This run uses the IHP SG13G2 PDK with a modified .lib file. The gates' delay, capacitance and power values were changed, so the results differ from those of the original IHP SG13G2. The other PDK files (.lef, .gds, wire RC) are unchanged.

$ cat config.mk
export PLATFORM = ihp-sg13g2
export DESIGN_NAME = lmc_program_loader
export DESIGN_NICKNAME = d
export VERILOG_FILES = /design/src/rtl/lmc_program_loader.sv
export SDC_FILE = /design/constraint.sdc
export NUM_CORES = 1
export LEC_CHECK = 0
export BUFFER_PORTS_ARGS = -buffer_cell sg13g2_buf_2
export CORE_AREA = 20 20 143 146
export DETAILED_ROUTE_END_ITERATION = 6
export DIE_AREA = 0 0 163 166
export LIB_FILES = /design/modified/sg13g2_stdcell_typ_1p20V_25C.lib
export SLEW_MARGIN = 0
export SYNTH_ARGS = -nofsm -noshare
export SYNTH_HDL_FRONTEND = slang
export SYNTH_SLANG_ARGS = --single-unit
export TNS_END_PERCENT = 20
$ cat constraint.sdc
create_clock -name timer555 -period 1.18 [get_ports timer555]
set_clock_uncertainty 0.05 [all_clocks]
set_input_delay 0.059 -clock timer555 [delete_from_list [all_inputs] [get_ports timer555]]
set_output_delay 0.059 -clock timer555 [all_outputs]
set_load 0.005 [all_outputs]
$ cat src/rtl/lmc_program_loader.sv
// Program RAM writer for the LMC: receives a framed image (length, bytes, checksum),
// writes it into RAM, reads it back to verify, and holds the CPU until it is good.
module lmc_program_loader #(
  parameter int ADDR_WIDTH = 2,
  parameter int DATA_WIDTH = 8
) (
  input  logic                  timer555,
  input  logic                  reset_count_n,
  input  logic                  start,
  input  logic                  in_valid,
  input  logic [DATA_WIDTH-1:0] in_data,
  output logic                  in_ready,
  output logic                  mem_we,
  output logic [ADDR_WIDTH-1:0] mem_addr,
  output logic [DATA_WIDTH-1:0] mem_wdata,
  input  logic [DATA_WIDTH-1:0] mem_rdata,
  output logic                  cpu_hold,
  output logic                  done,
  output logic                  error
);

  localparam int DEPTH = 2 ** ADDR_WIDTH;
  localparam int CW    = ADDR_WIDTH + 1;
  localparam int LW    = DATA_WIDTH + 1;
  localparam logic [CW-1:0] DEPTH_C = CW'(DEPTH);
  localparam logic [LW-1:0] DEPTH_L = LW'(DEPTH);

  typedef enum logic [2:0] {
    ST_IDLE   = 3'd0,
    ST_LEN    = 3'd1,
    ST_DATA   = 3'd2,
    ST_WRITE  = 3'd3,
    ST_CSUM   = 3'd4,
    ST_VERIFY = 3'd5,
    ST_DONE   = 3'd6,
    ST_ERROR  = 3'd7
  } state_t;

  state_t                state_r;
  logic                  in_ready_r;
  logic                  mem_we_r;
  logic [ADDR_WIDTH-1:0] mem_addr_r;
  logic [DATA_WIDTH-1:0] mem_wdata_r;
  logic                  cpu_hold_r;
  logic                  done_r;
  logic                  error_r;
  logic [CW-1:0]         n_r;
  logic [CW-1:0]         count_r;
  logic [DATA_WIDTH-1:0] sum_r;
  logic [DATA_WIDTH-1:0] csum_r;
  logic [DATA_WIDTH-1:0] rsum_r;

  logic          xfer_s;
  logic [CW-1:0] count_inc_s;

  assign xfer_s      = in_valid & in_ready_r;
  assign count_inc_s = count_r + CW'(1);

  // Load sequencer: stream intake, RAM write strobes, read-back verify and status flags.
  always_ff @(posedge timer555 or negedge reset_count_n) begin
    if (!reset_count_n) begin
      state_r     <= ST_IDLE;
      in_ready_r  <= 1'b0;
      mem_we_r    <= 1'b0;
      mem_addr_r  <= '0;
      mem_wdata_r <= '0;
      cpu_hold_r  <= 1'b0;
      done_r      <= 1'b0;
      error_r     <= 1'b0;
      n_r         <= '0;
      count_r     <= '0;
      sum_r       <= '0;
      csum_r      <= '0;
      rsum_r      <= '0;
    end else begin
      mem_we_r <= 1'b0;
      case (state_r)
        ST_IDLE, ST_DONE, ST_ERROR: begin
          if (start) begin
            state_r    <= ST_LEN;
            in_ready_r <= 1'b1;
            cpu_hold_r <= 1'b1;
            done_r     <= 1'b0;
            error_r    <= 1'b0;
            sum_r      <= '0;
            count_r    <= '0;
            mem_addr_r <= '0;
          end
        end
        ST_LEN: begin
          if (xfer_s) begin
            // A zero length byte stands for a full RAM image.
            if (LW'(in_data) > DEPTH_L) begin
              state_r    <= ST_ERROR;
              in_ready_r <= 1'b0;
              error_r    <= 1'b1;
            end else begin
              n_r     <= (in_data == '0) ? DEPTH_C : CW'(in_data);
              state_r <= ST_DATA;
            end
          end
        end
        ST_DATA: begin
          if (xfer_s) begin
            mem_wdata_r <= in_data;
            sum_r       <= sum_r + in_data;
            mem_we_r    <= 1'b1;
            in_ready_r  <= 1'b0;
            state_r     <= ST_WRITE;
          end
        end
        ST_WRITE: begin
          count_r    <= count_inc_s;
          in_ready_r <= 1'b1;
          if (count_inc_s == n_r) begin
            mem_addr_r <= '0;
            state_r    <= ST_CSUM;
          end else begin
            mem_addr_r <= mem_addr_r + ADDR_WIDTH'(1);
            state_r    <= ST_DATA;
          end
        end
        ST_CSUM: begin
          if (xfer_s) begin
            csum_r     <= in_data;
            in_ready_r <= 1'b0;
            if (in_data != sum_r) begin
              state_r <= ST_ERROR;
              error_r <= 1'b1;
            end else begin
              rsum_r  <= '0;
              count_r <= '0;
              state_r <= ST_VERIFY;
            end
          end
        end
        ST_VERIFY: begin
          // N read-back samples, then one cycle to compare the accumulated sum.
          if (count_r != n_r) begin
            rsum_r     <= rsum_r + mem_rdata;
            mem_addr_r <= mem_addr_r + ADDR_WIDTH'(1);
            count_r    <= count_inc_s;
          end else begin
            mem_addr_r <= '0;
            if (rsum_r == csum_r) begin
              state_r    <= ST_DONE;
              done_r     <= 1'b1;
              cpu_hold_r <= 1'b0;
            end else begin
              state_r <= ST_ERROR;
              error_r <= 1'b1;
            end
          end
        end
        default: begin
          state_r    <= ST_ERROR;
          in_ready_r <= 1'b0;
          cpu_hold_r <= 1'b1;
          error_r    <= 1'b1;
        end
      endcase
    end
  end

  assign in_ready  = in_ready_r;
  assign mem_we    = mem_we_r;
  assign mem_addr  = mem_addr_r;
  assign mem_wdata = mem_wdata_r;
  assign cpu_hold  = cpu_hold_r;
  assign done      = done_r;
  assign error     = error_r;

endmodule

$ cat ihp-sg13g2_excerpts/config.mk
# Excerpt of ihp-sg13g2/config.mk
# A value set with ?= is a default, which the design's own settings replace.
export DONT_USE_CELLS += \
sg13g2_lgcp_1 \
sg13g2_sighold \
sg13g2_slgcp_1 \
sg13g2_dfrbp_2
export CORE_MARGIN ?= 17.5
export PLACE_DENSITY ?= 0.65
export MIN_ROUTING_LAYER    ?= Metal2
export MAX_ROUTING_LAYER    ?= Metal5
$ cat ihp-sg13g2_excerpts/tech.lef
# Excerpt of ihp-sg13g2/lef/sg13g2_tech.lef
LAYER Metal2
  TYPE ROUTING ;
  DIRECTION VERTICAL ;
  PITCH 0.48 ;
  WIDTH 0.20 ;
END Metal2
LAYER Metal3
  TYPE ROUTING ;
  DIRECTION HORIZONTAL ;
  PITCH 0.42 ;
  WIDTH 0.20 ;
END Metal3
LAYER Metal4
  TYPE ROUTING ;
  DIRECTION VERTICAL ;
  PITCH 0.48 ;
  WIDTH 0.20 ;
END Metal4
LAYER Metal5
  TYPE ROUTING ;
  DIRECTION HORIZONTAL ;
  PITCH 0.42 ;
  WIDTH 0.20 ;
END Metal5
# Excerpt of ihp-sg13g2/lef/sg13g2_stdcell.lef
SITE CoreSite
  CLASS CORE ;
  SIZE 0.48 BY 3.78 ;
END CoreSite
$ cat ihp-sg13g2_excerpts/setRC.tcl
# Excerpt of ihp-sg13g2/setRC.tcl
# Resistance in kohm and capacitance in pF, per um of wire. Final timing uses extracted values instead.
set_layer_rc -layer Metal2 -resistance 2.53519E-03 -capacitance 1.69121E-04
set_layer_rc -layer Metal3 -resistance 1.54329E-03 -capacitance 1.82832E-04
set_layer_rc -layer Metal4 -resistance 6.31424E-04 -capacitance 1.66454E-04
set_layer_rc -layer Metal5 -resistance 6.84051E-04 -capacitance 8.57431E-05
set_wire_rc -signal -resistance 2.07259E-03 -capacitance 1.73072E-04
set_wire_rc -clock -resistance 2.48603E-03 -capacitance 1.44812E-04
$ cat ihp-sg13g2_excerpts/modified/cells.lib
/* Modified .lib (not the original IHP SG13G2 values) */
/* Excerpt of the modified library that the flow read. Cells: for some kinds of gate, the type with
   the most instances after synthesis of the first run. It also covers part of the worst setup path
   after synthesis of the first run. Delay tables are given for some arcs of that path, cut to the
   rows and columns near its slews and loads. Where several tables fit an arc's edges, the slowest
   sets its delay; tables that set no delay on this path are left out. The other tables are samples,
   cut to their first index points. Everything else is left out. */
/* /design/modified/sg13g2_stdcell_typ_1p20V_25C.lib (modified) */
library (sg13g2_stdcell_typ_1p20V_25C) {
  delay_model : table_lookup;
  capacitive_load_unit (1,pf);
  leakage_power_unit : "1pW";
  time_unit : "1ns";
  voltage_unit : "1V";
  input_threshold_pct_fall : 50;
  input_threshold_pct_rise : 50;
  nom_voltage : 1.2;
  output_threshold_pct_fall : 50;
  output_threshold_pct_rise : 50;
  slew_lower_threshold_pct_fall : 20;
  slew_lower_threshold_pct_rise : 20;
  slew_upper_threshold_pct_fall : 80;
  slew_upper_threshold_pct_rise : 80;
  power_lut_template (POWER_7x7ds1) {
    variable_1 : input_transition_time;
    variable_2 : total_output_net_capacitance;
  }
  lu_table_template (TIMING_DELAY_7x7ds1) {
    variable_1 : input_net_transition;
    variable_2 : total_output_net_capacitance;
  }
  power_lut_template (passive_POWER_7x1ds1) {
    variable_1 : input_transition_time;
  }
  cell (sg13g2_a21o_1) {
    area : 12.7008;
    pin (X) {
      direction : "output";
      function : "((A1*A2)+B1)";
      timing () {
        related_pin : "A2";
        timing_sense : positive_unate;
        timing_type : combinational;
        when : "!B1";
        cell_fall (TIMING_DELAY_7x7ds1) {
          index_1 ("0.0186, 0.0966");
          index_2 ("0.001, 0.0234");
          values ( \
            "0.104575, 0.171634", \
            "0.137076, 0.20482" \
          );
        }
      }
    }
    pin (A1) {
      direction : "input";
      capacitance : 0.00277193;
    }
    pin (A2) {
      direction : "input";
      capacitance : 0.00286349;
    }
    pin (B1) {
      direction : "input";
      capacitance : 0.00268426;
    }
  }
  cell (sg13g2_a21oi_1) {
    area : 9.072;
    cell_leakage_power : 130.504;
    pin (Y) {
      direction : "output";
      function : "!((A1*A2)+B1)";
    }
    pin (A1) {
      direction : "input";
      capacitance : 0.0030742;
    }
    pin (A2) {
      direction : "input";
      capacitance : 0.00311048;
    }
    pin (B1) {
      direction : "input";
      capacitance : 0.00293586;
    }
  }
  cell (sg13g2_and2_1) {
    area : 9.072;
    cell_leakage_power : 134.858;
    pin (X) {
      direction : "output";
      function : "(A*B)";
      timing () {
        related_pin : "A";
        timing_sense : positive_unate;
        timing_type : combinational;
        cell_rise (TIMING_DELAY_7x7ds1) {
          index_1 ("0.0186, 0.0966");
          index_2 ("0.001, 0.0234");
          values ( \
            "0.0556899, 0.113469", \
            "0.0827292, 0.141326" \
          );
        }
      }
    }
    pin (A) {
      direction : "input";
      capacitance : 0.0021866;
    }
    pin (B) {
      direction : "input";
      capacitance : 0.00218106;
    }
  }
  cell (sg13g2_buf_1) {
    area : 7.2576;
    cell_leakage_power : 127.968;
    pin (X) {
      direction : "output";
      function : "A";
      timing () {
        related_pin : "A";
        timing_sense : positive_unate;
        timing_type : combinational;
        cell_rise (TIMING_DELAY_7x7ds1) {
          index_1 ("0.0186, 0.0966, 0.174");
          index_2 ("0.001, 0.0234, 0.039");
          values ( \
            "0.0362817, 0.08418, 0.11599", \
            "0.0605712, 0.108936, 0.140799", \
            "0.0757652, 0.124669, 0.15647" \
          );
        }
      }
    }
    pin (A) {
      direction : "input";
      capacitance : 0.00226339;
    }
  }
  cell (sg13g2_dfrbpq_1) {
    area : 48.9888;
    cell_leakage_power : 704.512;
    pin (Q) {
      direction : "output";
      function : "IQ";
      timing () {
        related_pin : "CLK";
        timing_sense : non_unate;
        timing_type : rising_edge;
        cell_rise (TIMING_DELAY_7x7ds1) {
          index_1 ("0.0186, 0.0966");
          index_2 ("0.001, 0.0234, 0.039");
          values ( \
            "0.0953503, 0.135149, 0.161572", \
            "0.118269, 0.158418, 0.184912" \
          );
        }
      }
    }
    pin (CLK) {
      direction : "input";
      capacitance : 0.00213265;
      internal_power () {
        rise_power (passive_POWER_7x1ds1) {
          index_1 ("0.0186, 0.0966, 0.174");
          values ( \
            "0.0107154, 0.0103407, 0.0103663" \
          );
        }
      }
    }
    pin (D) {
      direction : "input";
      capacitance : 0.00109311;
    }
    pin (RESET_B) {
      direction : "input";
      capacitance : 0.00391673;
    }
    ff (IQ,IQN) {
      clear : "RESET_B'";
      clocked_on : "CLK";
      next_state : "D";
    }
  }
  cell (sg13g2_inv_1) {
    area : 5.4432;
    cell_leakage_power : 110.256;
    pin (Y) {
      direction : "output";
      function : "!(A)";
      timing () {
        related_pin : "A";
        timing_sense : negative_unate;
        timing_type : combinational;
        cell_rise (TIMING_DELAY_7x7ds1) {
          index_1 ("0.0186, 0.0966, 0.174");
          index_2 ("0.001, 0.0234");
          values ( \
            "0.0168631, 0.0696155", \
            "0.0326634, 0.104451", \
            "0.0405566, 0.132045" \
          );
        }
      }
    }
    pin (A) {
      direction : "input";
      capacitance : 0.00212191;
    }
  }
  cell (sg13g2_mux2_1) {
    area : 18.144;
    cell_leakage_power : 480.361;
    pin (X) {
      direction : "output";
      function : "(!S*A0)+(S*A1)";
      timing () {
        related_pin : "A0";
        timing_sense : positive_unate;
        timing_type : combinational;
        cell_rise (TIMING_DELAY_7x7ds1) {
          index_1 ("0.0186, 0.0966");
          index_2 ("0.001, 0.0234, 0.039");
          values ( \
            "0.0730967, 0.138437, 0.179507", \
            "0.105955, 0.171603, 0.212762" \
          );
        }
      }
      internal_power () {
        related_pin : "S";
        rise_power (POWER_7x7ds1) {
          index_1 ("0.0186, 0.0966, 0.174");
          index_2 ("0.001, 0.0234, 0.039");
          values ( \
            "0.00662604, 0.00690388, 0.00692396", \
            "0.00655936, 0.00682311, 0.00686574", \
            "0.00653659, 0.00674865, 0.00679362" \
          );
        }
      }
    }
    pin (A0) {
      direction : "input";
      capacitance : 0.00297519;
    }
    pin (A1) {
      direction : "input";
      capacitance : 0.00308653;
    }
    pin (S) {
      direction : "input";
      capacitance : 0.00540383;
    }
  }
  cell (sg13g2_nand2_1) {
    area : 7.2576;
    cell_leakage_power : 102.369;
    pin (Y) {
      direction : "output";
      function : "!(A*B)";
      timing () {
        related_pin : "A";
        timing_sense : negative_unate;
        timing_type : combinational;
        cell_rise (TIMING_DELAY_7x7ds1) {
          index_1 ("0.0186, 0.0966");
          index_2 ("0.001, 0.0234");
          values ( \
            "0.0165841, 0.063408", \
            "0.0319051, 0.0945445" \
          );
        }
      }
    }
    pin (A) {
      direction : "input";
      capacitance : 0.00303023;
    }
    pin (B) {
      direction : "input";
      capacitance : 0.00312703;
    }
  }
  cell (sg13g2_nor2_1) {
    area : 7.2576;
    cell_leakage_power : 131.848;
    pin (Y) {
      direction : "output";
      function : "!(A+B)";
      timing () {
        related_pin : "A";
        timing_sense : negative_unate;
        timing_type : combinational;
        cell_rise (TIMING_DELAY_7x7ds1) {
          index_1 ("0.0186, 0.0966");
          index_2 ("0.001, 0.0234, 0.039");
          values ( \
            "0.0335583, 0.138334, 0.210157", \
            "0.0524885, 0.163232, 0.235297" \
          );
        }
      }
    }
    pin (A) {
      direction : "input";
      capacitance : 0.00288865;
    }
    pin (B) {
      direction : "input";
      capacitance : 0.00277311;
    }
  }
  cell (sg13g2_o21ai_1) {
    area : 9.072;
    cell_leakage_power : 151.968;
    pin (Y) {
      direction : "output";
      function : "!((A1+A2)*B1)";
      timing () {
        related_pin : "A1";
        timing_sense : negative_unate;
        timing_type : combinational;
        cell_fall (TIMING_DELAY_7x7ds1) {
          index_1 ("0.0966, 0.174");
          index_2 ("0.001, 0.0234, 0.039");
          values ( \
            "0.0768728, 0.185383, 0.253822", \
            "0.0943803, 0.216613, 0.287756" \
          );
        }
      }
      internal_power () {
        related_pin : "B1";
        rise_power (POWER_7x7ds1) {
          index_1 ("0.0186, 0.0966");
          index_2 ("0.001, 0.0234, 0.039");
          values ( \
            "0.001519, 0.00197964, 0.0019728", \
            "0.00138144, 0.00176794, 0.00180289" \
          );
        }
      }
    }
    pin (A1) {
      direction : "input";
      capacitance : 0.00252866;
    }
    pin (A2) {
      direction : "input";
      capacitance : 0.00250545;
    }
    pin (B1) {
      direction : "input";
      capacitance : 0.00240722;
    }
  }
  cell (sg13g2_or2_1) {
    area : 9.072;
    cell_leakage_power : 119.491;
    pin (X) {
      direction : "output";
      function : "(A+B)";
      timing () {
        related_pin : "A";
        timing_sense : positive_unate;
        timing_type : combinational;
        cell_rise (TIMING_DELAY_7x7ds1) {
          index_1 ("0.0186, 0.0966, 0.174");
          index_2 ("0.001, 0.0234, 0.039");
          values ( \
            "0.047348, 0.102766, 0.13925", \
            "0.0785655, 0.134424, 0.170952", \
            "0.0986975, 0.155286, 0.19178" \
          );
        }
      }
    }
    pin (A) {
      direction : "input";
      capacitance : 0.00234531;
    }
    pin (B) {
      direction : "input";
      capacitance : 0.00218226;
    }
  }
  cell (sg13g2_xnor2_1) {
    area : 14.5152;
    cell_leakage_power : 327.209;
    pin (Y) {
      direction : "output";
      function : "!(A^B)";
    }
    pin (A) {
      direction : "input";
      capacitance : 0.00522826;
    }
    pin (B) {
      direction : "input";
      capacitance : 0.00473213;
    }
  }
  cell (sg13g2_xor2_1) {
    area : 14.5152;
    pin (X) {
      direction : "output";
      function : "(A^B)";
      timing () {
        related_pin : "B";
        timing_sense : positive_unate;
        timing_type : combinational;
        when : "!A";
        cell_fall (TIMING_DELAY_7x7ds1) {
          index_1 ("0.0186, 0.0966, 0.174");
          index_2 ("0.001, 0.0234");
          values ( \
            "0.0534366, 0.0936382", \
            "0.0740375, 0.115192", \
            "0.0880658, 0.130256" \
          );
        }
      }
    }
    pin (A) {
      direction : "input";
      capacitance : 0.0053431;
    }
    pin (B) {
      direction : "input";
      capacitance : 0.00477612;
    }
  }
}
Results with the modified .lib:
; ---- Yosys cells after proc, flatten, opt, wreduce, memory -nomap -nowiden
; Index checks and enable logic that the tools add are counted.
[word_totals]
output_inout_bits = 15
mem_count = 0
latch_bits = 0
ram_bits = 0
ff_bits = 48
in_bits = 20
mem_bits_ro = 0
word_cells = 113
[classes]
div = 0
n_mux = 48
n_addsub = 4
order_cmp = 1
n_eq_ne = 23
mul = 0
n_reduce_logical = 22
n_bitwise = 2
n_shift = 0
[op_table]
columns = op, n
row1 = two-way mux 8 bit, 5
row2 = two-way mux 3 bit, 12
row3 = one-hot mux 8 bit (2 select lines), 2
row4 = "inequality test 2 bit, second input constant", 11
row5 = two-way mux 1 bit, 18
row6 = one-hot mux 3 bit (6 select lines), 1
row7 = adder 8 bit, 2
row8 = AND reduction 5 bit, 3
row9 = "equality test 3 bit, second input constant", 4
row10 = one-hot mux 3 bit (4 select lines), 1
row11 = nonzero test 4 bit, 3
row12 = equality test 8 bit, 1
row13 = "greater-than comparator 8 x 3 -> 1 bit, second input constant", 1
row14 = logical NOT 8 bit, 1
row15 = two-way mux 2 bit, 4
row16 = inequality test 8 bit, 1
row17 = one-hot mux 1 bit (4 select lines), 2
row18 = AND reduction 4 bit, 2
row19 = AND reduction 8 bit, 1
row20 = "equality test 3 x 2 -> 1 bit, second input constant", 2
row21 = one-hot mux 2 bit (3 select lines), 1
row22 = AND reduction 2 bit, 3
row23 = AND reduction 3 bit, 2
row24 = nonzero test 2 bit, 3
row25 = other kinds (13), 14

; ---- Longest topological paths before layout
; Gate-level depths: netlist of the first run.
[logic_depth]
word_depth = 4
depth_mapped = 9
ltp_nobuf = 8

; ---- Least setup slack after synthesis of the first run
; OpenSTA, ideal clock, no wires.
[synth_path]
path_kind = register to register
from = reg rsum_r[0]
to = reg rsum_r[5]
arrival_ns = 0.980
setup_time_ns = 0.072
slack_ns = 0.078
path_stages_with_launch = 8
period_less_slack_ns = 1.102
required_time_ns = 1.058
n_path_buf = 0
cell_sequence = dfrbpq_1 a21oi_2 a221oi_1 o21ai_1 a21o_1 xor2_1 a21o_1 a21o_1
[synth_between]
elab_chain_cells = 3
[synth_rtl]
columns = item, line
row1 = from (decl), 51  ; logic [DATA_WIDTH-1:0] rsum_r;
row2 = from (signal assigned), 140  ; rsum_r <= rsum_r + mem_rdata;
row3 = adder 8 bit, 140
row4 = two-way mux 8 bit, 139  ; if (count_r != n_r) begin
row5 = one-hot mux 8 bit (2 select lines), 77  ; case (state_r)
; Every way passes these cells. The select of a mux whose other input is x is not followed.
; A chain may end at the register's enable or synchronous reset.

; ---- Final worst setup path of the first run
[layout_path]
from = reg sum_r[2]
to = reg count_r[0]
[layout_between]
elab_chain_cells = 3
[layout_rtl]
columns = item, line
row1 = from (decl), 49  ; logic [DATA_WIDTH-1:0] sum_r;
row2 = from (signal assigned), 106  ; sum_r <= sum_r + in_data;
row3 = inequality test 8 bit, 127  ; if (in_data != sum_r) begin
row4 = inequality test 2 bit (no source line), -
row5 = AND reduction 5 bit (no source line), -
row6 = to (signal assigned), 113  ; count_r <= count_inc_s;
row7 = to (signal assigned), 142  ; count_r <= count_inc_s;
row8 = to (decl), 48  ; logic [CW-1:0] count_r;
; Every way passes these cells.

; ---- Use of the excerpt's cells after synthesis of the first run
[synth_cell_usage]
columns = cell, n, area_um2
row1 = nand2_1, 52, 377.4
row2 = dfrbpq_1, 48, 2351.5
row3 = o21ai_1, 46, 417.3
row4 = nor2_1, 30, 217.7
row5 = mux2_1, 22, 399.2
row6 = xnor2_1, 18, 261.3
row7 = buf_1, 17, 123.4
row8 = and2_1, 15, 136.1
row9 = a21oi_1, 13, 117.9
row10 = inv_1, 13, 70.8
row11 = a21o_1, 12, 152.4
row12 = or2_1, 10, 90.7
row13 = xor2_1, 8, 116.1
row14 = types not in the excerpt (17), 90, 1053.7
row15 = all cells, 394, 5885.5

; ---- Cell delays on the worst setup path before layout of the first run
; OpenSTA, ideal clock, no wires.
[synth_launch]
path_kind = register to register
launch_clk_at_ns = 0.0000
[synth_path_arcs]
columns = cell, pins, edges, input_transition_ns, fanout, output_load_pF, arc_delay_ns
row1 = dfrbpq_1, CLK->Q, rise->rise, 0.0000, 6, 0.0221, 0.1273
row2 = a21oi_2, A1->Y, rise->fall, 0.0599, 2, 0.0056, 0.0638
row3 = a221oi_1, A2->Y, fall->rise, 0.0452, 2, 0.0074, 0.1940
row4 = o21ai_1, A1->Y, rise->fall, 0.1689, 3, 0.0098, 0.1410
row5 = a21o_1, A1->X, fall->fall, 0.0960, 2, 0.0107, 0.1555
row6 = xor2_1, B->X, fall->fall, 0.0518, 2, 0.0055, 0.0704
row7 = a21o_1, A2->X, fall->fall, 0.0394, 1, 0.0028, 0.1187
row8 = a21o_1, A2->X, fall->fall, 0.0288, 1, 0.0011, 0.1091
[synth_capture]
arrival_ns = 0.9799
required_time_ns = 1.0575
slack_ns = 0.0776

Results with the modified .lib:
==> impl_results.md, run 1 <==
* Status: complete, no violations
* Root Buffer: buf_4
* Placer congestion estimate at 0.493
* Crit path time final at 1120 ps
* Netlist cell types at 30
* CP startpoint: sum_r[2]
* Final hold vios at 0
* Most frequent cells in the layout: nand2_1, o21ai_1, dfrbpq_1
* Row count at 32
* CP max FO at 5
* Fmax at 890 MHz
* Diodes inserted at 0
* Initial DRT Pass Iterations at 4
* Hold Path Class: in -> reg
* RSZ-0062 raised after global routing: yes
* Leading area contributor after synthesis: dfrbpq_1
* Core area at 14800 um2
* Rel. slew slack at 90.2%
* Post-synth top area share at 40.0%
* Fraction of layout cells with a size suffix above 1 at 11.4%
* Period utilization at 95.3%
* Largest net degree at the start of global routing at 9
* Pwr Density at 949 nW/um2
* Routed wire per std cell at 24.1 um
* Syn nets at 414
* Final wirelength at 10800 um
* Total grt overflow at 0
* LEAKAGE at 837 nW
* Final Util at 42.7%
* Final nets at 470
* Worst-skew pair later-pin latency at 160 ps
* Commonest non-fill, non-tap cell in the layout: nand2_1
* CP Class: reg -> reg
* Main area contributors after synthesis: dfrbpq_1, o21ai_1, mux2_1, nand2_1, xnor2_1
* H-tree depth at 3
* Post-DP HPWL at 8570 um
* FF-to-FF path depth at 7
* Warnings from Yosys at 1
* Vias in the first global route at 2939
* Post-synthesis area per instance at 14.9 um2
* Flop and latch count out of synthesis at 48
* Residual DRC at 0
* Vias per cell at 6.34
* CTS Buf Count at 9
* Count of pins over their slew limit at 0
* Worst-margin pin slew at 247 ps
* R2r setup slk at 60 ps
* Synthesized cell area at 5890 um2
* Initial antenna violation count at 0
* Overall global routing resource usage at 5.54%
* R2R Path End: count_r[0]
* Max-fanout violation count at 0
* Maximum vdd drop at 0.0221 V
* First-pass GRT wire length at 17500 um
* Critical Path End: count_r[0]
* Sink Count at 48
* DRT iter0 DRCs at 122
* Die W at 163 um
* Crit end category: flop
* Port buffer count at 34
* # Taps at 0
* Antenna-violating nets left at 0
* Die ar. at 27100 um2
* Max Cap Viol at 0
* Pwr Total at 6.00 mW
* Ports at 35
* Setup Viol. Count Final at 0
* Worst r2r src: sum_r[2]
* Routed via count at 2839
* Mapped Cells at 394
* Starting Density at 39.8%
* Synth-to-Final Area Change at 7.49%
* Data arrival, critical path at 1150 ps
* Max clock buf depth at 2
* CP Data Required Time at 1210 ps
* Worst-path clk slew at 30 ps
* CP startpoint kind: flop
* Register area share after synthesis at 40.0%
* Chip height at 166 um
* CTS tree: done
[cells in the mapped netlist, drive strengths merged]
| cell | n |
|---|---|
| a21o | 12 |
| a21oi | 15 |
| a221oi | 6 |
| a22oi | 12 |
| and2 | 15 |
| and3 | 2 |
| buf | 30 |
| dfrbpq | 48 |
| inv | 13 |
| mux2 | 22 |
| mux4 | 1 |
| nand2 | 53 |
| nand2b | 6 |
| nand3 | 10 |
| nand3b | 6 |
| nand4 | 10 |
| nor2 | 30 |
| nor2b | 8 |
| nor3 | 8 |
| nor4 | 3 |
| o21ai | 46 |
| or2 | 10 |
| or3 | 2 |
| xnor2 | 18 |
| xor2 | 8 |
[final cells by class]
type,count,area (um2)
inverters,13,72.6
multi-input cells,303,3150
flip-flops and latches,48,2360
repair buffers,75,617
clock buffers,9,131
fillers,946,8480
[logic make-up (layout without fill, tap and decap cells)]
family                 Yosys count  in the layout  share of synthesized area, %
XOR/XNOR                        26             26                          6.41
flip-flops                      48             48                          40.0
multiplexers                    23             23                          7.43
AO/OA/AOI/OAI                   91             91                          15.9
buffers and inverters           43             97                          6.69
AND/OR/NAND/NOR                163            163                          23.6
[sequential cells by signal, summed over array words and instances, names as in the netlist]
signal and cells:
count_r 3, cpu_hold 1, csum_r 8, done 1
error 1, in_ready 1, mem_addr 2, mem_wdata 8
mem_we 1, n_r 3, rsum_r 8, state_r 3
sum_r 8
[how the worst min path moves through the flow]
stage	startpoint	end	slack, ps	cells after the start
after global placement	reset_count_n	mem_we	130	1
final	mem_rdata[0]	rsum_r[0]	10	3
after detailed placement	reset_count_n	mem_wdata[0]	130	1
after global routing	mem_rdata[0]	rsum_r[0]	10	3
after CTS	mem_rdata[0]	rsum_r[0]	1	3
after floorplan	reset_count_n	count_r[0]	70	0
[stage by stage]
stage / area, um2 / hold slack [ps] / TNS (ps) / instances / worst slack [ps]
finish: 6330 / 12.7 / 0 / 448 / 55.8
detailed placement: 6150 / 129 / -3.15 / 436 / -3.15
CTS: 6290 / 1.16 / 0 / 446 / 1.59
floorplan: 5890 / 68.2 / 0 / 394 / 77.6
global placement: 6150 / 127 / 0 / 436 / 50.5
global route: 6330 / 10.1 / -121 / 448 / -46.6
[report_power, final]
| group | switching, mW | internal, mW |
|---|---|---|
| clock | 0.315 | 0.261 |
| sequential | 0.328 | 2.93 |
| combinational | 1.11 | 1.06 |
[routing by layer]
layer | vias to the layer above | track usage (%) | routed length, um
Metal2 | 1306 | 13.1 | 5580
Metal4 | 0 | 0 | 167
Metal3 | 31 | 9.44 | 5050
Metal5 | - | 0 | 0
Metal1 | 1502 | - | -
[critical path, stage by stage, from the launching register on]
cell and delay, ps:
dfrbpq_1 110, or2_1 120, a22oi_1 130, nand4_1 120
a21o_1 150, a21o_1 150, or2_1 120, o21ai_1 90
[what timing repair did]
action,in CTS,in global routing
endpoints found under the setup margin,1,7
resized for setup,0,4
setup buffers,0,2
hold buffers,1,0
pin swaps,1,6
endpoints found under the hold margin,2,0
(Power assumes the default switching activity.)
==> inputs of run 2 (changes only) <==
--- a/config.mk
+++ b/config.mk
@@ -6,10 +6,12 @@
 export NUM_CORES = 1
 export LEC_CHECK = 0
 export BUFFER_PORTS_ARGS = -buffer_cell sg13g2_buf_2
-export CORE_AREA = 20 20 143 146
+export CORE_AREA = 20 20 162 165
+export CTS_CLUSTER_DIAMETER = 60
 export DETAILED_ROUTE_END_ITERATION = 6
-export DIE_AREA = 0 0 163 166
+export DIE_AREA = 0 0 182 185
 export LIB_FILES = /design/modified/sg13g2_stdcell_typ_1p20V_25C.lib
+export REMOVE_ABC_BUFFERS = 1
 export SLEW_MARGIN = 0
 export SYNTH_ARGS = -nofsm -noshare
 export SYNTH_HDL_FRONTEND = slang
Results with the modified .lib:
==> run 2 against run 1 <==
Net effect: worst hold slack better by 23 ps; largest cell class unchanged; worst setup slack better by 0.85 ps; die area is 24% higher; critical path type unchanged; global-route usage is 0.92 points lower; sequential share of layout area is 0.63 points lower.
==> impl_results.md, run 2 (same netlist as run 1, synthesis figures left out) <==
* Status: complete, no violations
* Starting Density at 29.7% (-10 points)
* Final nets at 475 (+1.1%)
* Port buffer count at 34 (unchanged)
* Diodes inserted at 0 (unchanged)
* Routed wire per std cell at 25.5 um (+5.8%)
* RSZ-0062 raised after global routing: yes
* Vias per cell at 6.42 (+1.4%)
* Maximum vdd drop at 0.00714 V (-68%)
* Final Non-Filler Cells at 453 (+1.1%)
* Synth-to-Final Area Change at 9.25%
* First-pass GRT wire length at 18000 um (+2.4%)
* Commonest non-fill, non-tap cell in the layout: nand2_1
* Most frequent cells in the layout: nand2_1, dfrbpq_1, o21ai_1, buf_1, buf_2
* Cell Chain, Critical Path: nand3_1 -> a221oi_1 -> buf_1 -> o21ai_1 -> a21o_1 -> buf_1 -> a21oi_2 -> a21o_1 -> nand4_1
* CTS tree: done
* Inst Count DP at 439 (+0.69%)
* Max incr delay on CP at 160 ps (about the same)
* CP max FO at 3 (-2)
* Period utilization at 95.2% (about the same)
* Fmax at 890 MHz (about the same)
* Fraction of layout cells with a size suffix above 1 at 10.6% (-0.79 points)
* Pwr Density at 993 nW/um2 (+4.7%)
* Worst-skew pair later-pin latency at 120 ps (-40 ps)
* Ports at 35 (unchanged)
* Hold Buf Count CTS at 0 (-1)
* Top delay family on crit path: compound AO/OA/AOI/OAI gates
* R2R Path End: rsum_r[6]
* Placer congestion estimate at 0.490 (-0.59%)
* Crit path time final at 1120 ps (-0.848 ps)
* Hold Path Class: in -> async
* Row count at 37 (+16%)
* # Taps at 0 (unchanged)
* Count of pins over their slew limit at 0 (unchanged)
* Chip height at 185 um (+11%)
* Largest net degree at the start of global routing at 9 (unchanged)
* Worst-path clk slew at 20 ps (about the same)
* Rel. slew slack at 89.8% (-0.33 points)
* Max-fanout violation count at 0 (unchanged)
* Data arrival, critical path at 1120 ps (-30 ps)
* Post-DP HPWL at 9040 um (+5.5%)
* CP max-delay cell: a21o_1
* Worst r2r src: rsum_r[0]
* R2r setup slk at 60 ps (about the same)
* Max Cap Viol at 0 (unchanged)
* Root Buffer: buf_8
* Final wirelength at 11500 um (+6.9%)
* Routed via count at 2910 (+2.5%)
* CTS Buf Count at 9 (unchanged)
* CP Data Required Time at 1180 ps (-30 ps)
* Sink Count at 48 (unchanged)
* Final Util at 32.5% (-10 points)
* CP Class: reg -> reg
* Die ar. at 33700 um2 (+24%)
* LEAKAGE at 1310 nW (+57%)
* H-tree depth at 3 (unchanged)
* Core area at 19800 um2 (+34%)
* Setup Viol. Count Final at 0 (unchanged)
* Worst path bufs/invs at 2 (+2)
* DRT iter0 DRCs at 158 (+30%)
* Max clock buf depth at 2 (unchanged)
* CP startpoint kind: flop
* Antenna-violating nets left at 0 (unchanged)
* Initial DRT Pass Iterations at 4 (unchanged)
* Residual DRC at 0 (unchanged)
* Total grt overflow at 0 (unchanged)
* Vias in the first global route at 2907 (-1.1%)
* Initial antenna violation count at 0 (unchanged)
* Final hold vios at 0 (unchanged)
* Die W at 182 um (+12%)
* Worst-margin pin slew at 255 ps (+8.37 ps)
* Crit end category: flop
* Overall global routing resource usage at 4.62% (-0.92 points)
* FF-to-FF path depth at 9 (+2)
[run 2: cell count changes in the layout (fill, tap and decap cells not counted), sizes merged]
cell         delta
buf             +6
dlygate4sd3     -1
[run 2: worst reg2reg max path: stages, from the launching register on]
cell	delay [ps]
dfrbpq_1	120
nand3_1	80
a221oi_1	150
buf_1	90
o21ai_1	100
a21o_1	160
buf_1	60
a21oi_2	90
a21o_1	100
nand4_1	60
[run 2: timing repair]
item	CTS	global route
pin swaps	1	6
setup buffers	2	3
resized for setup	0	2
setup endpoints to repair	1	4
[run 2: where the power goes]
group / total, mW / internal, mW / switching [mW]
sequential: 3.29 / 2.94 / 0.351
clock: 0.904 / 0.522 / 0.380
combinational: 2.20 / 1.07 / 1.13
[run 2: worst max path at each step]
stage                     from          to  slack [ps]  cells after the start
finish               rsum_r[0]   rsum_r[6]          60                      9
global route         rsum_r[0]   rsum_r[5]          -8                      8
CTS                   sum_r[1]  count_r[1]           3                      7
detailed placement  in_data[4]  count_r[1]         -10                      8
global placement     rsum_r[2]   rsum_r[5]          40                      7
floorplan           state_r[1]    sum_r[6]          10                      8
[run 2: routing by layer]
| layer | vias up | wire [um] | track usage, % |
|---|---|---|---|
| Metal1 | 1511 | - | - |
| Metal2 | 1326 | 5960 | 11.4 |
| Metal4 | 0 | 340 | 0 |
| Metal5 | - | 0 | 0 |
| Metal3 | 73 | 5240 | 7.58 |
[run 2: final cells by class]
class	count	area, um2
flip-flops and latches	48	2350
inverters	13	70.8
fillers	1334	13400
repair buffers	80	642
clock buffers	9	212
multi-input cells	303	3150
[run 2: stage by stage]
step	TNS [ps]	hold slack (ps)	setup slack, ps	area, um2	power [mW]
5_1_grt	-23.3	32.3	-7.72	6430	6.77
4_1_cts	0	30.3	3.46	6400	6.39
2_1_floorplan	0	68.2	11.9	5560	4.70
3_5_place_dp	-28.0	129	-14.9	6170	5.45
6_report	0	35.6	56.6	6430	6.39
3_3_place_gp	0	125	38.0	6170	5.39
==> inputs of run 3 (changes only) <==
--- a/config.mk
+++ b/config.mk
@@ -7,10 +7,12 @@
 export LEC_CHECK = 0
 export BUFFER_PORTS_ARGS = -buffer_cell sg13g2_buf_2
 export CORE_AREA = 20 20 162 165
+export CTS_BUF_LIST = sg13g2_buf_4
 export CTS_CLUSTER_DIAMETER = 60
 export DETAILED_ROUTE_END_ITERATION = 6
 export DIE_AREA = 0 0 182 185
 export LIB_FILES = /design/modified/sg13g2_stdcell_typ_1p20V_25C.lib
+export PLACE_DENSITY = 0.5
 export REMOVE_ABC_BUFFERS = 1
 export SLEW_MARGIN = 0
 export SYNTH_ARGS = -nofsm -noshare
Results with the modified .lib:
==> run 3 against run 2 <==
Net effect: critical path depth down 2; core utilization down 0.29 points; global-route usage up 0.20 points; critical path type unchanged; critical endpoint is now rsum_r[5].
==> impl_results.md, run 3 (same netlist as run 1, synthesis figures left out) <==
* Final nets at 477 (+0.42%)
* Total grt overflow at 0 (unchanged)
* Fraction of layout cells with a size suffix above 1 at 11.0% (+0.39 points)
* Crit end category: flop
* Sink Count at 48 (unchanged)
* Most frequent cells in the layout: nand2_1, dfrbpq_1, o21ai_1
* Antenna-violating nets left at 0 (unchanged)
* DRT iter0 DRCs at 98 (-38%)
* Inst Count DP at 440 (+0.23%)
* Clk network pwr share at 9.7% (-4.5 points)
* CP Data Required Time at 1220 ps (+40 ps)
* Internal power at 4.29 mW (-5.3%)
* Max incr delay on CP at 190 ps (+30 ps)
* Worst-margin pin slew at 261 ps (+5.28 ps)
* Most used cell, CP: a21o_1
* Routed via count at 2890 (-0.69%)
* Max clock buf depth at 2 (unchanged)
* Worst-skew pair later-pin latency at 160 ps (+40 ps)
* Area of the multi-input gates at 3140 um2 (-0.35%)
* Initial DRT Pass Iterations at 4 (unchanged)
* Starting Density at 29.7% (unchanged)
* CTS Buf Count at 9 (unchanged)
* Comb power frac at 36.3% (+1.9 points)
* Fillers at 1349 (+1.1%)
* Overall global routing resource usage at 4.82% (+0.20 points)
* Vias per cell at 6.35 (-1.1%)
* Final wirelength at 11800 um (+2.1%)
* Post-route setup TNS at 0 ps (unchanged)
* Commonest non-fill, non-tap cell in the layout: nand2_1
* Storage cell area at 2350 um2 (unchanged)
* Ports at 35 (unchanged)
* CP max FO at 6 (+3)
* Die ar. at 33700 um2 (unchanged)
* Crit path time final at 1110 ps (-15.1 ps)
* Hold Path Class: in -> reg
* Final Non-Filler Cells at 455 (+0.44%)
* Synth-to-Final Area Change at 8.26%
* Post-DP HPWL at 9220 um (+2.0%)
* Status: complete, no violations
* Vias in the first global route at 2963 (+1.9%)
* Initial antenna violation count at 0 (unchanged)
* Final hold vios at 0 (unchanged)
* Setup Viol. Count Final at 0 (unchanged)
* Routed wire per std cell at 25.9 um (+1.7%)
* Rel. slew slack at 89.6% (-0.21 points)
* First-pass GRT wire length at 18600 um (+3.5%)
* Diodes inserted at 0 (unchanged)
* Chip height at 185 um (unchanged)
* Fmax at 902 MHz (+1.4%)
* Cell Chain, Critical Path: a21oi_1 -> a221oi_1 -> o21ai_1 -> a21o_1 -> xor2_1 -> a21o_1 -> a21o_1
* Maximum vdd drop at 0.0125 V (+75%)
* LEAKAGE at 1310 nW (about the same)
* Port buffer count at 34 (unchanged)
* CP Class: reg -> reg
* Switching portion of total power at 29.5% (+0.40 points)
* Count of pins over their slew limit at 0 (unchanged)
* Residual DRC at 0 (unchanged)
* Die W at 182 um (unchanged)
* CTS tree: done
* Period utilization at 93.9% (-1.3 points)
* Largest net degree at the start of global routing at 9 (unchanged)
* RSZ-0062 raised after global routing: yes
* Worst-path clk slew at 30 ps (about the same)
* Core area at 19800 um2 (unchanged)
* CP startpoint kind: flop
* CP max-delay cell: a221oi_1
* Max Cap Viol at 0 (unchanged)
* NetSw at 1.79 mW (-3.5%)
* Row count at 37 (unchanged)
* Placer congestion estimate at 0.486 (-0.82%)
* H-tree depth at 3 (unchanged)
* Data arrival, critical path at 1150 ps (+30 ps)
* # Taps at 0 (unchanged)
* Max-fanout violation count at 0 (unchanged)
* Pwr Density at 954 nW/um2 (-3.9%)
* Root Buffer: buf_4
* Flop pwr share at 54.0% (+2.5 points)
[run 3: final cells by class]
class / count / area share (%)
clock buffer: 9 / 2.05
multi-input combinational: 303 / 49.3
timing repair buffer: 82 / 10.6
sequential: 48 / 36.9
inverter: 13 / 1.11
[run 3: power groups by stage]
stage                     sequential [mW]  combinational, mW  clock [mW]
after CTS                            3.29               2.18       0.622
after floorplan                      3.27               1.43           0
after global placement               3.30               2.15           0
after detailed placement             3.31               2.17           0
final                                3.28               2.21       0.590
after global routing                 3.35               2.47       0.675
[run 3: through the flow]
| stage | hold slack [ps] | util [%] | setup WS [ps] | area [um2] | power (mW) |
|---|---|---|---|---|---|
| floorplan | 68.2 | - | 11.9 | 5560 | 4.70 |
| global placement | 128 | 31.2 | 27.8 | 6180 | 5.45 |
| detailed placement | 126 | 31.2 | -10.2 | 6180 | 5.47 |
| CTS | 0.0742 | 31.9 | 2.87 | 6330 | 6.09 |
| global route | 10.1 | 32.2 | -20.5 | 6370 | 6.49 |
| finish | 17.9 | 32.2 | 71.7 | 6370 | 6.08 |
[run 3: final timing paths]
check	startpoint	end	slack, ps	depth (start not counted)
min in group asynchronous	reset_count_n	sum_r[4]	260	2
min	mem_rdata[0]	rsum_r[0]	20	3
max	rsum_r[2]	rsum_r[5]	70	7
max in group asynchronous	reset_count_n	done	550	4
max reg2reg	rsum_r[2]	rsum_r[5]	70	7
min reg2reg	mem_wdata[6]	mem_wdata[6]	140	2
[run 3: critical path, delay by kind of cell (launching register included)]
family / cells / cell delay (ps)
AOI/OAI and AO/OA: 6 / 770
xor gates and xnor gates: 1 / 70
DFF: 1 / 140
[run 3: layer usage]
metal   GRT usage (%)  part of all wire [%]  up-vias  wire length (um)
Metal5              0                     0        -                 0
Metal4          0.122                   2.5        0               291
Metal3           8.34                    48       49              5620
Metal2           11.2                    50     1328              5870
Metal1              -                     -     1513                 -
[run 3: what timing repair did]
item,in CTS,in global routing
gates resized for setup,0,1
endpoints found under the setup margin,1,3
endpoints found under the hold margin,4,0
pin swaps,1,9
setup buffers,0,5
hold buffers,1,0
